[src/rtl/tag_release_queue_if.sv]
// Commit-side and freelist-side signal bundle for tag_release_queue.
// The master modport is the ROB/freelist side; the slave modport is the queue.
`ifndef PHY_REG_SEL
`define PHY_REG_SEL 6
`endif

interface tag_release_queue_if #(
  parameter int TAG_W = `PHY_REG_SEL,
  parameter int PTR_W = 3
);
  logic             com_valid1;
  logic             com_valid2;
  logic             com_wr1;
  logic             com_wr2;
  logic [TAG_W-1:0] old_tag1;
  logic [TAG_W-1:0] old_tag2;
  logic             com_ready;
  logic             drain_en;
  logic [TAG_W-1:0] released_tag1;
  logic [TAG_W-1:0] released_tag2;
  logic [1:0]       comnum;
  logic [PTR_W:0]   count;

  modport master (
    output com_valid1, com_valid2, com_wr1, com_wr2, old_tag1, old_tag2, drain_en,
    input  com_ready, released_tag1, released_tag2, comnum, count
  );

  modport slave (
    input  com_valid1, com_valid2, com_wr1, com_wr2, old_tag1, old_tag2, drain_en,
    output com_ready, released_tag1, released_tag2, comnum, count
  );
endinterface

[src/rtl/tag_release_queue.sv]
// In-order return queue of retired physical tags from commit to the freelist.
// Optional RELQ_BYPASS_EN: an empty draining queue forwards new tags in one cycle.
module tag_release_queue #(
  parameter int DEPTH = 8,
  parameter int PTR_W = 3,
  parameter int TAG_W = `PHY_REG_SEL
) (
  input  logic              clk,
  input  logic              reset,
  tag_release_queue_if.slave relq
);

  typedef logic [TAG_W-1:0] tag_t;

  localparam logic [PTR_W:0]   DEPTH_N = (PTR_W+1)'(DEPTH);
  localparam logic [PTR_W:0]   TWO_N   = (PTR_W+1)'(2);
  localparam logic [PTR_W-1:0] ONE_P   = PTR_W'(1);

  tag_t             mem_q [DEPTH];
  tag_t             mem_d [DEPTH];
  logic [PTR_W-1:0] head_q, head_d;
  logic [PTR_W-1:0] tail_q, tail_d;
  logic [PTR_W:0]   count_q, count_d;
  tag_t             rel1_q, rel1_d;
  tag_t             rel2_q, rel2_d;
  logic [1:0]       comnum_q, comnum_d;

  logic             req1, req2;
  logic             ready;
  logic [1:0]       enq_n;
  logic [1:0]       pop_n;
  tag_t             first_tag, second_tag;
  logic             bypass;
  logic [PTR_W-1:0] head_p1, tail_p1;

  // Readiness uses only the registered count so the ROB sees a stable signal.
  assign ready   = (DEPTH_N - count_q) >= TWO_N;
  assign head_p1 = head_q + ONE_P;
  assign tail_p1 = tail_q + ONE_P;

  always_comb begin
    req1       = relq.com_valid1 & relq.com_wr1;
    req2       = relq.com_valid2 & relq.com_wr2;
    enq_n      = 2'd0;
    first_tag  = '0;
    second_tag = '0;
    if (ready) begin
      case ({req1, req2})
        2'b11: begin
          enq_n      = 2'd2;
          first_tag  = relq.old_tag1;
          second_tag = relq.old_tag2;
        end
        2'b10: begin
          enq_n     = 2'd1;
          first_tag = relq.old_tag1;
        end
        2'b01: begin
          enq_n     = 2'd1;
          first_tag = relq.old_tag2;
        end
        default: begin
          enq_n = 2'd0;
        end
      endcase
    end
  end

  always_comb begin
    pop_n = 2'd0;
    if (relq.drain_en) begin
      if (count_q >= TWO_N) begin
        pop_n = 2'd2;
      end else begin
        pop_n = count_q[1:0];
      end
    end
`ifdef RELQ_BYPASS_EN
    bypass = relq.drain_en && (count_q == '0);
`else
    bypass = 1'b0;
`endif
  end

  always_comb begin
    mem_d    = mem_q;
    head_d   = head_q;
    tail_d   = tail_q;
    count_d  = count_q;
    rel1_d   = rel1_q;
    rel2_d   = rel2_q;
    comnum_d = 2'd0;
    if (bypass) begin
      comnum_d = enq_n;
      rel1_d   = first_tag;
      rel2_d   = second_tag;
    end else begin
      if (enq_n != 2'd0) begin
        mem_d[tail_q] = first_tag;
      end
      if (enq_n == 2'd2) begin
        mem_d[tail_p1] = second_tag;
      end
      tail_d = tail_q + PTR_W'(enq_n);
      // Popped entries come from the pre-enqueue contents, so new tags wait a cycle.
      if (relq.drain_en) begin
        comnum_d = pop_n;
        rel1_d   = (pop_n != 2'd0) ? mem_q[head_q] : '0;
        rel2_d   = (pop_n == 2'd2) ? mem_q[head_p1] : '0;
      end
      head_d  = head_q + PTR_W'(pop_n);
      count_d = count_q + (PTR_W+1)'(enq_n) - (PTR_W+1)'(pop_n);
    end
  end

  always_ff @(posedge clk) begin
    if (reset) begin
      for (int i = 0; i < DEPTH; i++) begin
        mem_q[i] <= '0;
      end
      head_q   <= '0;
      tail_q   <= '0;
      count_q  <= '0;
      rel1_q   <= '0;
      rel2_q   <= '0;
      comnum_q <= 2'd0;
    end else begin
      mem_q    <= mem_d;
      head_q   <= head_d;
      tail_q   <= tail_d;
      count_q  <= count_d;
      rel1_q   <= rel1_d;
      rel2_q   <= rel2_d;
      comnum_q <= comnum_d;
    end
  end

  assign relq.com_ready     = ready;
  assign relq.released_tag1 = rel1_q;
  assign relq.released_tag2 = rel2_q;
  assign relq.comnum        = comnum_q;
  assign relq.count         = count_q;

endmodule

[src/flat_wrapper.sv]
// flat-port wrapper written by rule: the top's interface ports become plain ports
module tag_release_queue_flat 
#(
  parameter int DEPTH = 8,
  parameter int PTR_W = 3,
  parameter int TAG_W = `PHY_REG_SEL
)
  (clk, reset, relq_com_valid1, relq_com_valid2, relq_com_wr1, relq_com_wr2, relq_old_tag1, relq_old_tag2, relq_drain_en, relq_com_ready, relq_released_tag1, relq_released_tag2, relq_comnum, relq_count);
  tag_release_queue_if #(.TAG_W(TAG_W), .PTR_W(PTR_W)) relq_i ();
  input  logic clk;
  input  logic reset;
  input wire logic [$bits(relq_i.com_valid1)-1:0] relq_com_valid1;
  input wire logic [$bits(relq_i.com_valid2)-1:0] relq_com_valid2;
  input wire logic [$bits(relq_i.com_wr1)-1:0] relq_com_wr1;
  input wire logic [$bits(relq_i.com_wr2)-1:0] relq_com_wr2;
  input wire logic [$bits(relq_i.old_tag1)-1:0] relq_old_tag1;
  input wire logic [$bits(relq_i.old_tag2)-1:0] relq_old_tag2;
  input wire logic [$bits(relq_i.drain_en)-1:0] relq_drain_en;
  output wire logic [$bits(relq_i.com_ready)-1:0] relq_com_ready;
  output wire logic [$bits(relq_i.released_tag1)-1:0] relq_released_tag1;
  output wire logic [$bits(relq_i.released_tag2)-1:0] relq_released_tag2;
  output wire logic [$bits(relq_i.comnum)-1:0] relq_comnum;
  output wire logic [$bits(relq_i.count)-1:0] relq_count;
  assign relq_i.com_valid1 = relq_com_valid1;
  assign relq_i.com_valid2 = relq_com_valid2;
  assign relq_i.com_wr1 = relq_com_wr1;
  assign relq_i.com_wr2 = relq_com_wr2;
  assign relq_i.old_tag1 = relq_old_tag1;
  assign relq_i.old_tag2 = relq_old_tag2;
  assign relq_i.drain_en = relq_drain_en;
  assign relq_com_ready = relq_i.com_ready;
  assign relq_released_tag1 = relq_i.released_tag1;
  assign relq_released_tag2 = relq_i.released_tag2;
  assign relq_comnum = relq_i.comnum;
  assign relq_count = relq_i.count;
  tag_release_queue #(.DEPTH(DEPTH), .PTR_W(PTR_W), .TAG_W(TAG_W)) u_core (.clk(clk), .reset(reset), .relq(relq_i));
endmodule
[config.mk]
export PLATFORM = asap7
export DESIGN_NAME = tag_release_queue_flat
export DESIGN_NICKNAME = d
export VERILOG_FILES = /design/src/rtl/tag_release_queue_if.sv /design/src/rtl/tag_release_queue.sv /design/src/flat_wrapper.sv
export SDC_FILE = /design/constraint.sdc
export NUM_CORES = 1
export LEC_CHECK = 0
export ABC_AREA = 1
export BUFFER_PORTS_ARGS = -buffer_cell BUFx2_ASAP7_75t_R
export CORE_MARGIN = 1.5
export CORE_UTILIZATION = 62
export CORNER = TC
export CTS_CLUSTER_DIAMETER = 15
export DETAILED_ROUTE_END_ITERATION = 10
export PLACE_DENSITY = 0.83
export SKIP_LAST_GASP = 1
export SLEW_MARGIN = 20
export SYNTH_ARGS = -nofsm -noshare
export SYNTH_HDL_FRONTEND = slang
export SYNTH_SLANG_ARGS = --single-unit
[constraint.sdc]
# times in ps, capacitances in fF
create_clock -name clk -period 570 [get_ports clk]
set_clock_uncertainty 20 [all_clocks]
set_input_delay 28.5 -clock clk [delete_from_list [all_inputs] [get_ports clk]]
set_output_delay 28.5 -clock clk [all_outputs]
set_load 2 [all_outputs]
==> results of run 1 <==
-- worst max path at each step --
stage / start / end / slack (ps) / depth (start not counted)
6_report: u_core.relq.count[2] / u_core.mem_q[5] / 125 / 8
5_1_grt: u_core.relq.count[2] / u_core.relq.count[3] / 108 / 12
4_1_cts: u_core.relq.count[2] / u_core.relq.count[3] / 131 / 12
3_5_place_dp: relq_com_valid1 / u_core.relq.count[3] / 124 / 12
3_3_place_gp: relq_com_valid1 / u_core.relq.count[3] / 135 / 12
2_1_floorplan: u_core.relq.count[2] / u_core.relq.count[3] / 159 / 13
-- worst reg2reg max path, stage delays in order (launching register included) --
cell      delay [ps]
DFFHQNx1          76
INVx3             21
NOR2x1            20
NAND2x1           19
NAND3x2           57
BUFx3             98
AOI21x1           87
AOI21x1           26
AOI21x1           14
-- metrics by stage --
stage                     area, um2  power [W]   util  setup WS, ps
after floorplan                83.4   0.000408      -           159
after global placement         85.8   0.000433  0.655           135
after detailed placement       85.8   0.000438  0.655           124
after CTS                      88.2   0.000561  0.673           131
after global routing           88.2   0.000577  0.673           108
final                          88.2   0.000562  0.673           125
-- sequential cells by signal, summed over array words and instances, names as in the netlist --
signal,cells
u_core.head_q,3
u_core.mem_q,48
u_core.relq.comnum,2
u_core.relq.count,4
u_core.relq.released_tag1,6
u_core.relq.released_tag2,6
u_core.tail_q,3
-- routing by layer --
| metal | vias up | GRT usage |
|---|---|---|
| M1 | 2246 | - |
| M3 | 412 | 0.226 |
| M6 | 0 | 0 |
| M5 | 0 | 0.0317 |
| M4 | 32 | 0.0229 |
| M7 | - | 0 |
| M2 | 3181 | 0.226 |
-- kinds of logic after synthesis --
family,Yosys count,share of synthesized area
AO/OA/AOI/OAI,237,0.321
XOR/XNOR,1,0.00192
adder cells (fa/ha/maj),4,0.00979
buffers and inverters,132,0.0971
flip-flops,72,0.252
AND/OR/NAND/NOR,202,0.318
-- cell type report --
class	count	area, um2
multi-input cells	444	54.3
clock inverters	2	0.146
well taps	84	2.45
clock buffers	14	2.08
fillers	664	42.9
repair buffers	46	3.47
flip-flops and latches	72	21.0
inverters	101	4.72
-- power by group through the flow --
| stage | sequential (W) | combinational (W) | clock (W) |
|---|---|---|---|
| detailed placement | 0.000194 | 0.000244 | 0 |
| floorplan | 0.000188 | 0.000220 | 0 |
| global route | 0.000188 | 0.000255 | 0.000133 |
| finish | 0.000187 | 0.000245 | 0.000129 |
| CTS | 0.000187 | 0.000245 | 0.000129 |
| global placement | 0.000193 | 0.000240 | 0 |
-- cells in the mapped netlist (all sizes together) --
library cell	n
AND2	13
AND3	19
AO21	53
AOI21	142
AOI211	1
AOI22	12
BUF	31
DFFHQN	72
FA	4
INV	101
NAND2	45
NAND3	57
NOR2	18
NOR3	48
OA21	4
OA22	12
OAI21	13
OR3	2
XOR2	1
-- repair_timing --
item | CTS | global route
hold buffers | 2 | 0
resized for setup | 0 | 0
endpoints found under the hold margin | 15 | 0
-- placed cells by master, fill, tap and decap left out, types with 6 or more instances in the layout --
cell / netlist / layout
AND2x2: 7 / 7
AND2x4: 6 / 6
AND3x1: 19 / 19
AO21x1: 53 / 53
AOI21x1: 142 / 142
AOI22x1: 12 / 12
BUFx2: 23 / 38
BUFx3: 1 / 8
BUFx4: 0 / 9
DFFHQNx1: 72 / 72
INVx1: 84 / 84
INVx2: 14 / 14
NAND2x1: 40 / 40
NAND3x1: 56 / 56
NOR2x1: 11 / 11
NOR2x2: 7 / 7
NOR3x1: 48 / 48
OA22x2: 12 / 12
OAI21x1: 13 / 13
==> impl_metrics.json, run 1 <==
{
  "wl_m3_um": 930,
  "synth_nets": 671,
  "finalCritPeriodShare": 0.780,
  "cp_data_required_time_ps": 607,
  "synth_area_um2": 83.4,
  "wl_m4_um": 175,
  "slowest_delay_ps": 96,
  "gp_congestion": 0.551,
  "stdcell_count": 763,
  "grt_start_max_net_pins": 38,
  "cp.arrival_ps": 482,
  "path_clk_slew_ps": 24,
  "seq_area_frac_synth": 0.252,
  "wirelength_um": 1790,
  "worstSetupPathType": "flip-flop to flip-flop",
  "critical_path.cell_chain": "INVx3 > NOR2x1 > NAND2x1 > NAND3x2 > BUFx3 > AOI21x1 > AOI21x1 > AOI21x1",
  "vdd_drop_max_mv": 1.98,
  "avgSynthCellArea_um2": 0.129,
  "timing.slew.headroom": 0.408,
  "ys_types": 29,
  "whs_ps": 9.78,
  "cts.path.max_buffers": 2,
  "io_pins": 38,
  "track_usage": 0.105,
  "hold_end": "u_core.mem_q[2]",
  "max-cap-violations": 0,
  "synth-warning-count": 1,
  "critPathTopFamily": "buffers and inverters",
  "ys_seq_elements": 72,
  "setup_tns_ps": 0,
  "syn_to_final_growth_pct": 5.74,
  "cpMaxStageDelayCell": "BUFx3",
  "hold_path_class": "input pin to flip-flop",
  "finalMaxSlewViolations": 0,
  "synth_top_area_cell": "DFFHQNx1",
  "crit_fanout": 37,
  "numCtsBuffers": 9,
  "cts_tree": "done",
  "leakagePower_nw": 75.5,
  "nNetsFinal": 697,
  "worstReg2RegEnd": "u_core.mem_q[5]",
  "reg2reg_from": "u_core.relq.count[2]",
  "cts_root_buf": "BUFx4",
  "syn-instance-count": 648,
  "start_kind": "flip-flop",
  "drtPass1Iterations": 4,
  "layout-drive-gt1-share": 0.180,
  "drt_iter0_drc": 105,
  "netSwitchingPower_w": 0.000238,
  "min_period_ps": 445,
  "regToRegSetupSlack_ps": 125,
  "antenna_left": 0,
  "switching_share": 0.424,
  "die_area_um2": 213,
  "netlist_top_cells_area": "DFFHQNx1 25%, AOI21x1 20%, NAND3x1 11%",
  "clk_latency_ps": 65,
  "wl_m2_um": 635,
  "rows": 42,
  "post-cts-setup-buffers": 0,
  "setup_viol": 0,
  "synth_top_area_frac": 0.252,
  "htreeDepth": 3,
  "worst_path_most_repeated_cell": "AOI21x1",
  "n_antenna_cell": 0,
  "vias": 5871,
  "die_h_um": 14.6,
  "grt_pass1_wl_um": 2810,
  "reg2reg_depth": 8,
  "seq_power_share": 0.334,
  "pwr-share-clk": 0.230,
  "pwr-share-comb": 0.437,
  "hpwl_um": 1400,
  "grt_pass1_vias": 5498,
  "top_layer": "M5",
  "dp.cells": 745,
  "coreArea_um2": 131,
  "p_per_area_nw_per_um2": 6370,
  "cp-end-kind": "flip-flop",
  "port_buffers": 37,
  "critPathBufInv": 2,
  "cts_sinks": 72,
  "routedWlPerCell_um": 2.35,
  "min_path_cells": 5,
  "drc_errors": 0,
  "start_util": 0.636,
  "rsz0062_at_grt": "no",
  "fmax_mhz": 2250,
  "status": "complete, no violations",
  "p_int_w": 0.000323,
  "hp-start": "relq_old_tag2[2]",
  "hold_viol": 0,
  "die_w_um": 14.6,
  "tightest_slew_ps": 189,
  "vias_per_cell": 7.69,
  "grt-ovfl-total": 0
}
Note: power is estimated with default switching activity, not from simulation.
==> inputs of run 2 (changes only) <==
--- a/config.mk
+++ b/config.mk
@@ -8,11 +8,11 @@
 export ABC_AREA = 1
 export BUFFER_PORTS_ARGS = -buffer_cell BUFx2_ASAP7_75t_R
 export CORE_MARGIN = 1.5
-export CORE_UTILIZATION = 62
+export CORE_UTILIZATION = 56
 export CORNER = TC
 export CTS_CLUSTER_DIAMETER = 15
 export DETAILED_ROUTE_END_ITERATION = 10
-export PLACE_DENSITY = 0.83
+export PLACE_DENSITY = 0.79
 export SKIP_LAST_GASP = 1
 export SLEW_MARGIN = 20
 export SYNTH_ARGS = -nofsm -noshare
==> constraint.sdc (replaced) <==
# times in ps, capacitances in fF
create_clock -name clk -period 360 [get_ports clk]
set_clock_uncertainty 20 [all_clocks]
set_input_delay 18 -clock clk [delete_from_list [all_inputs] [get_ports clk]]
set_output_delay 18 -clock clk [all_outputs]
set_load 2 [all_outputs]
==> impl_metrics.json, run 2 (synthesis results as in run 1) <==
{
  "cts_sinks": 72,
  "leakagePower_nw": 78.2,
  "critPathBufInv": 4,
  "cp.arrival_ps": 395,
  "min_period_ps": 359,
  "reg2reg_from": "u_core.relq.count[3]",
  "drtPass1Iterations": 5,
  "timing.slew.headroom": 0.503,
  "numCtsBuffers": 9,
  "status": "complete, no violations",
  "pwr-share-clk": 0.178,
  "tightest_slew_ps": 159,
  "clk_latency_ps": 64,
  "wirelength_um": 1770,
  "fmax_mhz": 2780,
  "grt_start_max_net_pins": 52,
  "vias": 5817,
  "hpwl_um": 1380,
  "fin_ws_ps": 0.533,
  "hold_path_class": "input pin to flip-flop",
  "io_pins": 38,
  "final_cell_mix": "142 x AOI21x1, 83 x INVx1, 72 x DFFHQNx1",
  "cp-end-kind": "flip-flop",
  "critical_path.cell_chain": "INVx3 > NOR2x1 > NAND2x2 > NAND3x2 > FAx1 > INVx1 > OAI21x1 > INVx2 > FAx1 > INVx1 > OR3x1 > AND3x1",
  "syn_to_final_growth_pct": 7.92,
  "cts_root_buf": "BUFx4",
  "final_common_cell": "AOI21x1",
  "drc_errors": 0,
  "top_layer": "M5",
  "routedWlPerCell_um": 2.24,
  "cts_tree": "done",
  "wl_m4_um": 166,
  "coreArea_um2": 144,
  "pwr-share-comb": 0.494,
  "seq_power_share": 0.328,
  "setup_viol": 0,
  "grt_pass1_vias": 5437,
  "wl_m3_um": 893,
  "die_w_um": 15.2,
  "grt-ovfl-total": 0,
  "nNetsFinal": 721,
  "critPathTopFamily": "simple AND/OR/NAND/NOR gates",
  "stdcell_count": 790,
  "start_util": 0.578,
  "vias_per_cell": 7.36,
  "rsz0062_at_grt": "yes",
  "p_int_w": 0.000494,
  "layout-drive-gt1-share": 0.211,
  "min_path_cells": 5,
  "regToRegSetupSlack_ps": 0.5,
  "hp-start": "relq_old_tag2[2]",
  "hold_end": "u_core.mem_q[26]",
  "finalCritPeriodShare": 0.999,
  "track_usage": 0.0962,
  "top_register": "u_core.mem_q",
  "antenna_left": 0,
  "netSwitchingPower_w": 0.000381,
  "hold_viol": 0,
  "wl_m2_um": 688,
  "p_per_area_nw_per_um2": 9720,
  "cp_data_required_time_ps": 395,
  "vdd_drop_max_mv": 3.27,
  "fillCellCount": 719,
  "worstSetupPathType": "flip-flop to flip-flop",
  "finalMaxSlewViolations": 0,
  "start_kind": "flip-flop",
  "port_buffers": 37,
  "largest_reg_flops": 48,
  "die_h_um": 15.2,
  "max-cap-violations": 0,
  "dp.cells": 761,
  "grt_pass1_wl_um": 2820,
  "switching_share": 0.435,
  "drt_iter0_drc": 109,
  "dp_slack_ps": 0.0230,
  "worstReg2RegEnd": "u_core.relq.count[3]",
  "gp_congestion": 0.578,
  "slowest_delay_ps": 74,
  "die_area_um2": 231,
  "cpMaxStageDelayCell": "DFFHQNx1",
  "cts.path.max_buffers": 2,
  "reg2reg_depth": 12,
  "path_clk_slew_ps": 23,
  "whs_ps": 0.581,
  "crit_fanout": 4,
  "setup_tns_ps": 0,
  "rows": 44,
  "n_antenna_cell": 0,
  "htreeDepth": 3
}
run 2: changes by cell type in the layout (fill, tap and decap cells not counted), sizes merged:
cell and change:
BUF +23
run 2: timing repair:
item,in CTS,in global routing
hold endpoints to repair,25,0
gates resized for setup,0,3
endpoints found under the setup margin,0,10
hold buffers,7,0
setup buffers,0,7
run 2: worst register-to-register path: stages (launching register included):
cell and delay, ps:
DFFHQNx1 74, INVx3 16, NOR2x1 21, NAND2x2 14, NAND3x2 21, FAx1 56
INVx1 21, OAI21x1 15, INVx2 14, FAx1 24, INVx1 14, OR3x1 16
AND3x1 24
run 2: layer usage:
metal,GRT usage,up-vias
M4,0.0255,22
M6,0,0
M1,-,2293
M3,0.194,353
M5,0.0202,0
M2,0.226,3149
M7,0,-
run 2: worst max path at each step:
stage / start / end / slack [ps] / cells after the start
2_1_floorplan: u_core.relq.count[2] / u_core.relq.count[3] / -46 / 13
3_3_place_gp: u_core.relq.count[1] / u_core.relq.count[3] / 10 / 12
3_5_place_dp: u_core.relq.count[3] / u_core.relq.count[3] / 0.02 / 12
4_1_cts: u_core.relq.count[1] / u_core.relq.count[3] / 1 / 12
5_1_grt: u_core.relq.count[3] / u_core.relq.count[3] / -18 / 12
6_report: u_core.relq.count[3] / u_core.relq.count[3] / 0.5 / 12
run 2: through the flow:
stage	power [W]	utilization	instance area, um2
floorplan	0.000646	-	83.4
global placement	0.000707	0.603	87.1
detailed placement	0.000712	0.603	87.1
CTS	0.000861	0.618	89.2
global route	0.000901	0.623	90.0
finish	0.000875	0.623	90.0
run 2: cell type report:
class / instances / area (um2) / share of cell area
clock buffers: 13 / 1.43 / 0.0159
clock inverters: 2 / 0.146 / 0.00162
inverters: 101 / 4.74 / 0.0527
multi-input cells: 444 / 54.4 / 0.605
flip-flops and latches: 72 / 21.0 / 0.233
well taps: 88 / 2.57 / 0.0285
repair buffers: 70 / 5.70 / 0.0634
run 2: power by group through the flow:
| stage | clock network [W] | registers, W | logic [W] |
|---|---|---|---|
| finish | 0.000156 | 0.000287 | 0.000432 |
| global route | 0.000165 | 0.000288 | 0.000448 |
| CTS | 0.000157 | 0.000288 | 0.000416 |
| detailed placement | 0 | 0.000298 | 0.000414 |
| global placement | 0 | 0.000298 | 0.000409 |
| floorplan | 0 | 0.000297 | 0.000349 |
==> inputs of run 3 (changes only) <==
--- a/config.mk
+++ b/config.mk
@@ -6,12 +6,12 @@
 export NUM_CORES = 1
 export LEC_CHECK = 0
 export ABC_AREA = 1
-export BUFFER_PORTS_ARGS = -buffer_cell BUFx2_ASAP7_75t_R
 export CORE_MARGIN = 1.5
-export CORE_UTILIZATION = 56
+export CORE_UTILIZATION = 58
 export CORNER = TC
 export CTS_CLUSTER_DIAMETER = 15
 export DETAILED_ROUTE_END_ITERATION = 10
+export DONT_BUFFER_PORTS = 1
 export PLACE_DENSITY = 0.79
 export SKIP_LAST_GASP = 1
 export SLEW_MARGIN = 20
==> impl_metrics.json, run 3 (synthesis results as in run 1) <==
{
  "gp_congestion": 0.567,
  "routedWlPerCell_um": 2.27,
  "drt_iter0_drc": 89,
  "vias_per_cell": 7.49,
  "hold_end": "u_core.tail_q[0]",
  "syn_to_final_growth_pct": 7.87,
  "coreArea_um2": 139,
  "layout-drive-gt1-share": 0.199,
  "use_m3": 0.196,
  "largest_reg_flops": 48,
  "start_util": 0.602,
  "pwr-share-clk": 0.212,
  "reg2reg_depth": 12,
  "power.total_w": 0.000908,
  "start_kind": "flip-flop",
  "vdd_drop_max_mv": 3.74,
  "crit_start": "u_core.relq.count[3]",
  "die_area_um2": 225,
  "min_period_ps": 360,
  "hold_path_class": "input pin to flip-flop",
  "grt_pass1_wl_um": 2780,
  "p_int_w": 0.000524,
  "hp-start": "relq_com_valid1",
  "vias": 5825,
  "pwr-share-comb": 0.472,
  "tightest_slew_ps": 135,
  "nNetsFinal": 710,
  "grt_pass1_vias": 5335,
  "clk_latency_ps": 65,
  "seq_power_share": 0.316,
  "wl_m3_um": 883,
  "fillCellCount": 685,
  "drc_errors": 0,
  "final_common_cell": "AOI21x1",
  "track_usage": 0.0967,
  "cts_sinks": 72,
  "top_usage_layer": "M2",
  "cp_data_required_time_ps": 396,
  "htreeDepth": 3,
  "n_antenna_cell": 0,
  "cts_root_buf": "BUFx4",
  "whs_ps": 0.962,
  "finalCritPeriodShare": 0.999,
  "fin_ws_ps": 0.268,
  "reg2reg_from": "u_core.relq.count[3]",
  "setup_viol": 0,
  "grt-ovfl-total": 0,
  "dp_slack_ps": -4.37,
  "rows": 43,
  "cts_tree": "done",
  "max-cap-violations": 0,
  "min_path_cells": 6,
  "finalMaxSlewViolations": 0,
  "grt_start_max_net_pins": 53,
  "netSwitchingPower_w": 0.000384,
  "grtUsagem4": 0.0226,
  "top_register": "u_core.mem_q",
  "crit_fanout": 4,
  "cts.path.max_buffers": 2,
  "wirelength_um": 1770,
  "rsz0062_at_grt": "yes",
  "numCtsBuffers": 9,
  "antenna_left": 0,
  "drtPass1Iterations": 4,
  "cp-end-kind": "flip-flop",
  "grtUsagem2": 0.222,
  "wl_m4_um": 175,
  "die_h_um": 15.0,
  "path_clk_slew_ps": 24,
  "switching_share": 0.422,
  "worstSetupPathType": "flip-flop to flip-flop",
  "status": "complete, no violations",
  "leakagePower_nw": 78.9,
  "fin_util": 0.649,
  "final_cell_mix": "142 x AOI21x1, 83 x INVx1, 71 x DFFHQNx1",
  "fmax_mhz": 2780,
  "worstReg2RegEnd": "u_core.relq.count[3]",
  "hpwl_um": 1340,
  "io_pins": 38,
  "p_per_area_nw_per_um2": 10100,
  "die_w_um": 15.0,
  "timing.slew.headroom": 0.577,
  "cp.arrival_ps": 395,
  "wl_m2_um": 665,
  "hold_viol": 0,
  "regToRegSetupSlack_ps": 0.3,
  "port_buffers": 0
}
run 3: cell count changes in the layout (fill, tap and decap cells not counted):
cell	before	now
BUFx10	1	3
BUFx2	44	23
BUFx24	0	1
BUFx3	24	31
BUFx4f	2	0
BUFx6f	2	4
DFFHQNx1	72	71
DFFHQNx2	0	1
INVx3	4	5
NAND2x1	39	40
NAND2x2	6	5
run 3: repair_timing:
action                     in CTS  in global routing
hold endpoints to repair       72                  0
setup endpoints to repair       1                  3
pin swaps                       4                  7
setup buffers                   3                 13
cloned                          0                  0
hold buffers                   23                  0
run 3: power groups by stage:
stage	logic (W)	clock network [W]	registers, W
2_1_floorplan	0.000349	0	0.000297
3_3_place_gp	0.000393	0	0.000297
3_5_place_dp	0.000399	0	0.000297
4_1_cts	0.000416	0.000192	0.000286
5_1_grt	0.000446	0.000199	0.000288
6_report	0.000429	0.000192	0.000287
run 3: metrics by stage:
stage / area (um2) / cells / TNS [ps]
after floorplan: 83.4 / 648 / -78.6
after global placement: 84.7 / 724 / 0
after detailed placement: 84.7 / 724 / -4.37
after CTS: 88.7 / 765 / 0
after global routing: 89.9 / 778 / -8.28
final: 89.9 / 778 / 0
run 3: how the worst max path moves through the flow:
stage                                 endpoint  slack, ps  depth (start not counted)
final                     u_core.relq.count[3]        0.3                         12
after global routing      u_core.relq.count[3]         -8                         11
after CTS                 u_core.relq.count[3]          1                         11
after detailed placement  u_core.relq.count[3]         -4                         12
after global placement    u_core.relq.count[3]          5                         12
after floorplan           u_core.relq.count[3]        -46                         13
run 3: final cells by class:
type / count / area (um2) / area share
clock buffer: 13 / 1.84 / 0.0204
clock inverter: 3 / 0.219 / 0.00243
inverter: 101 / 4.74 / 0.0527
multi-input combinational: 444 / 54.3 / 0.604
sequential: 72 / 21.0 / 0.234
tap: 86 / 2.51 / 0.0279
timing repair buffer: 59 / 5.28 / 0.0587
run 3: metal layers:
layer / part of all wire / vias up
M6: 0 / 0
M7: 0 / -
M1: - / 2272
M4: 0.099 / 40
M2: 0.38 / 3158
M3: 0.50 / 355
M5: 0.025 / 0
run 3: critical path, cell delays in order, from the launching register on:
cell and delay [ps]:
DFFHQNx2 77, INVx3 14, NOR2x1 15, NAND2x1 25, NAND3x2 17, FAx1 54, INVx1 21, OAI21x1 15
INVx2 13, FAx1 21, INVx1 15, OR3x1 18, AND3x1 24
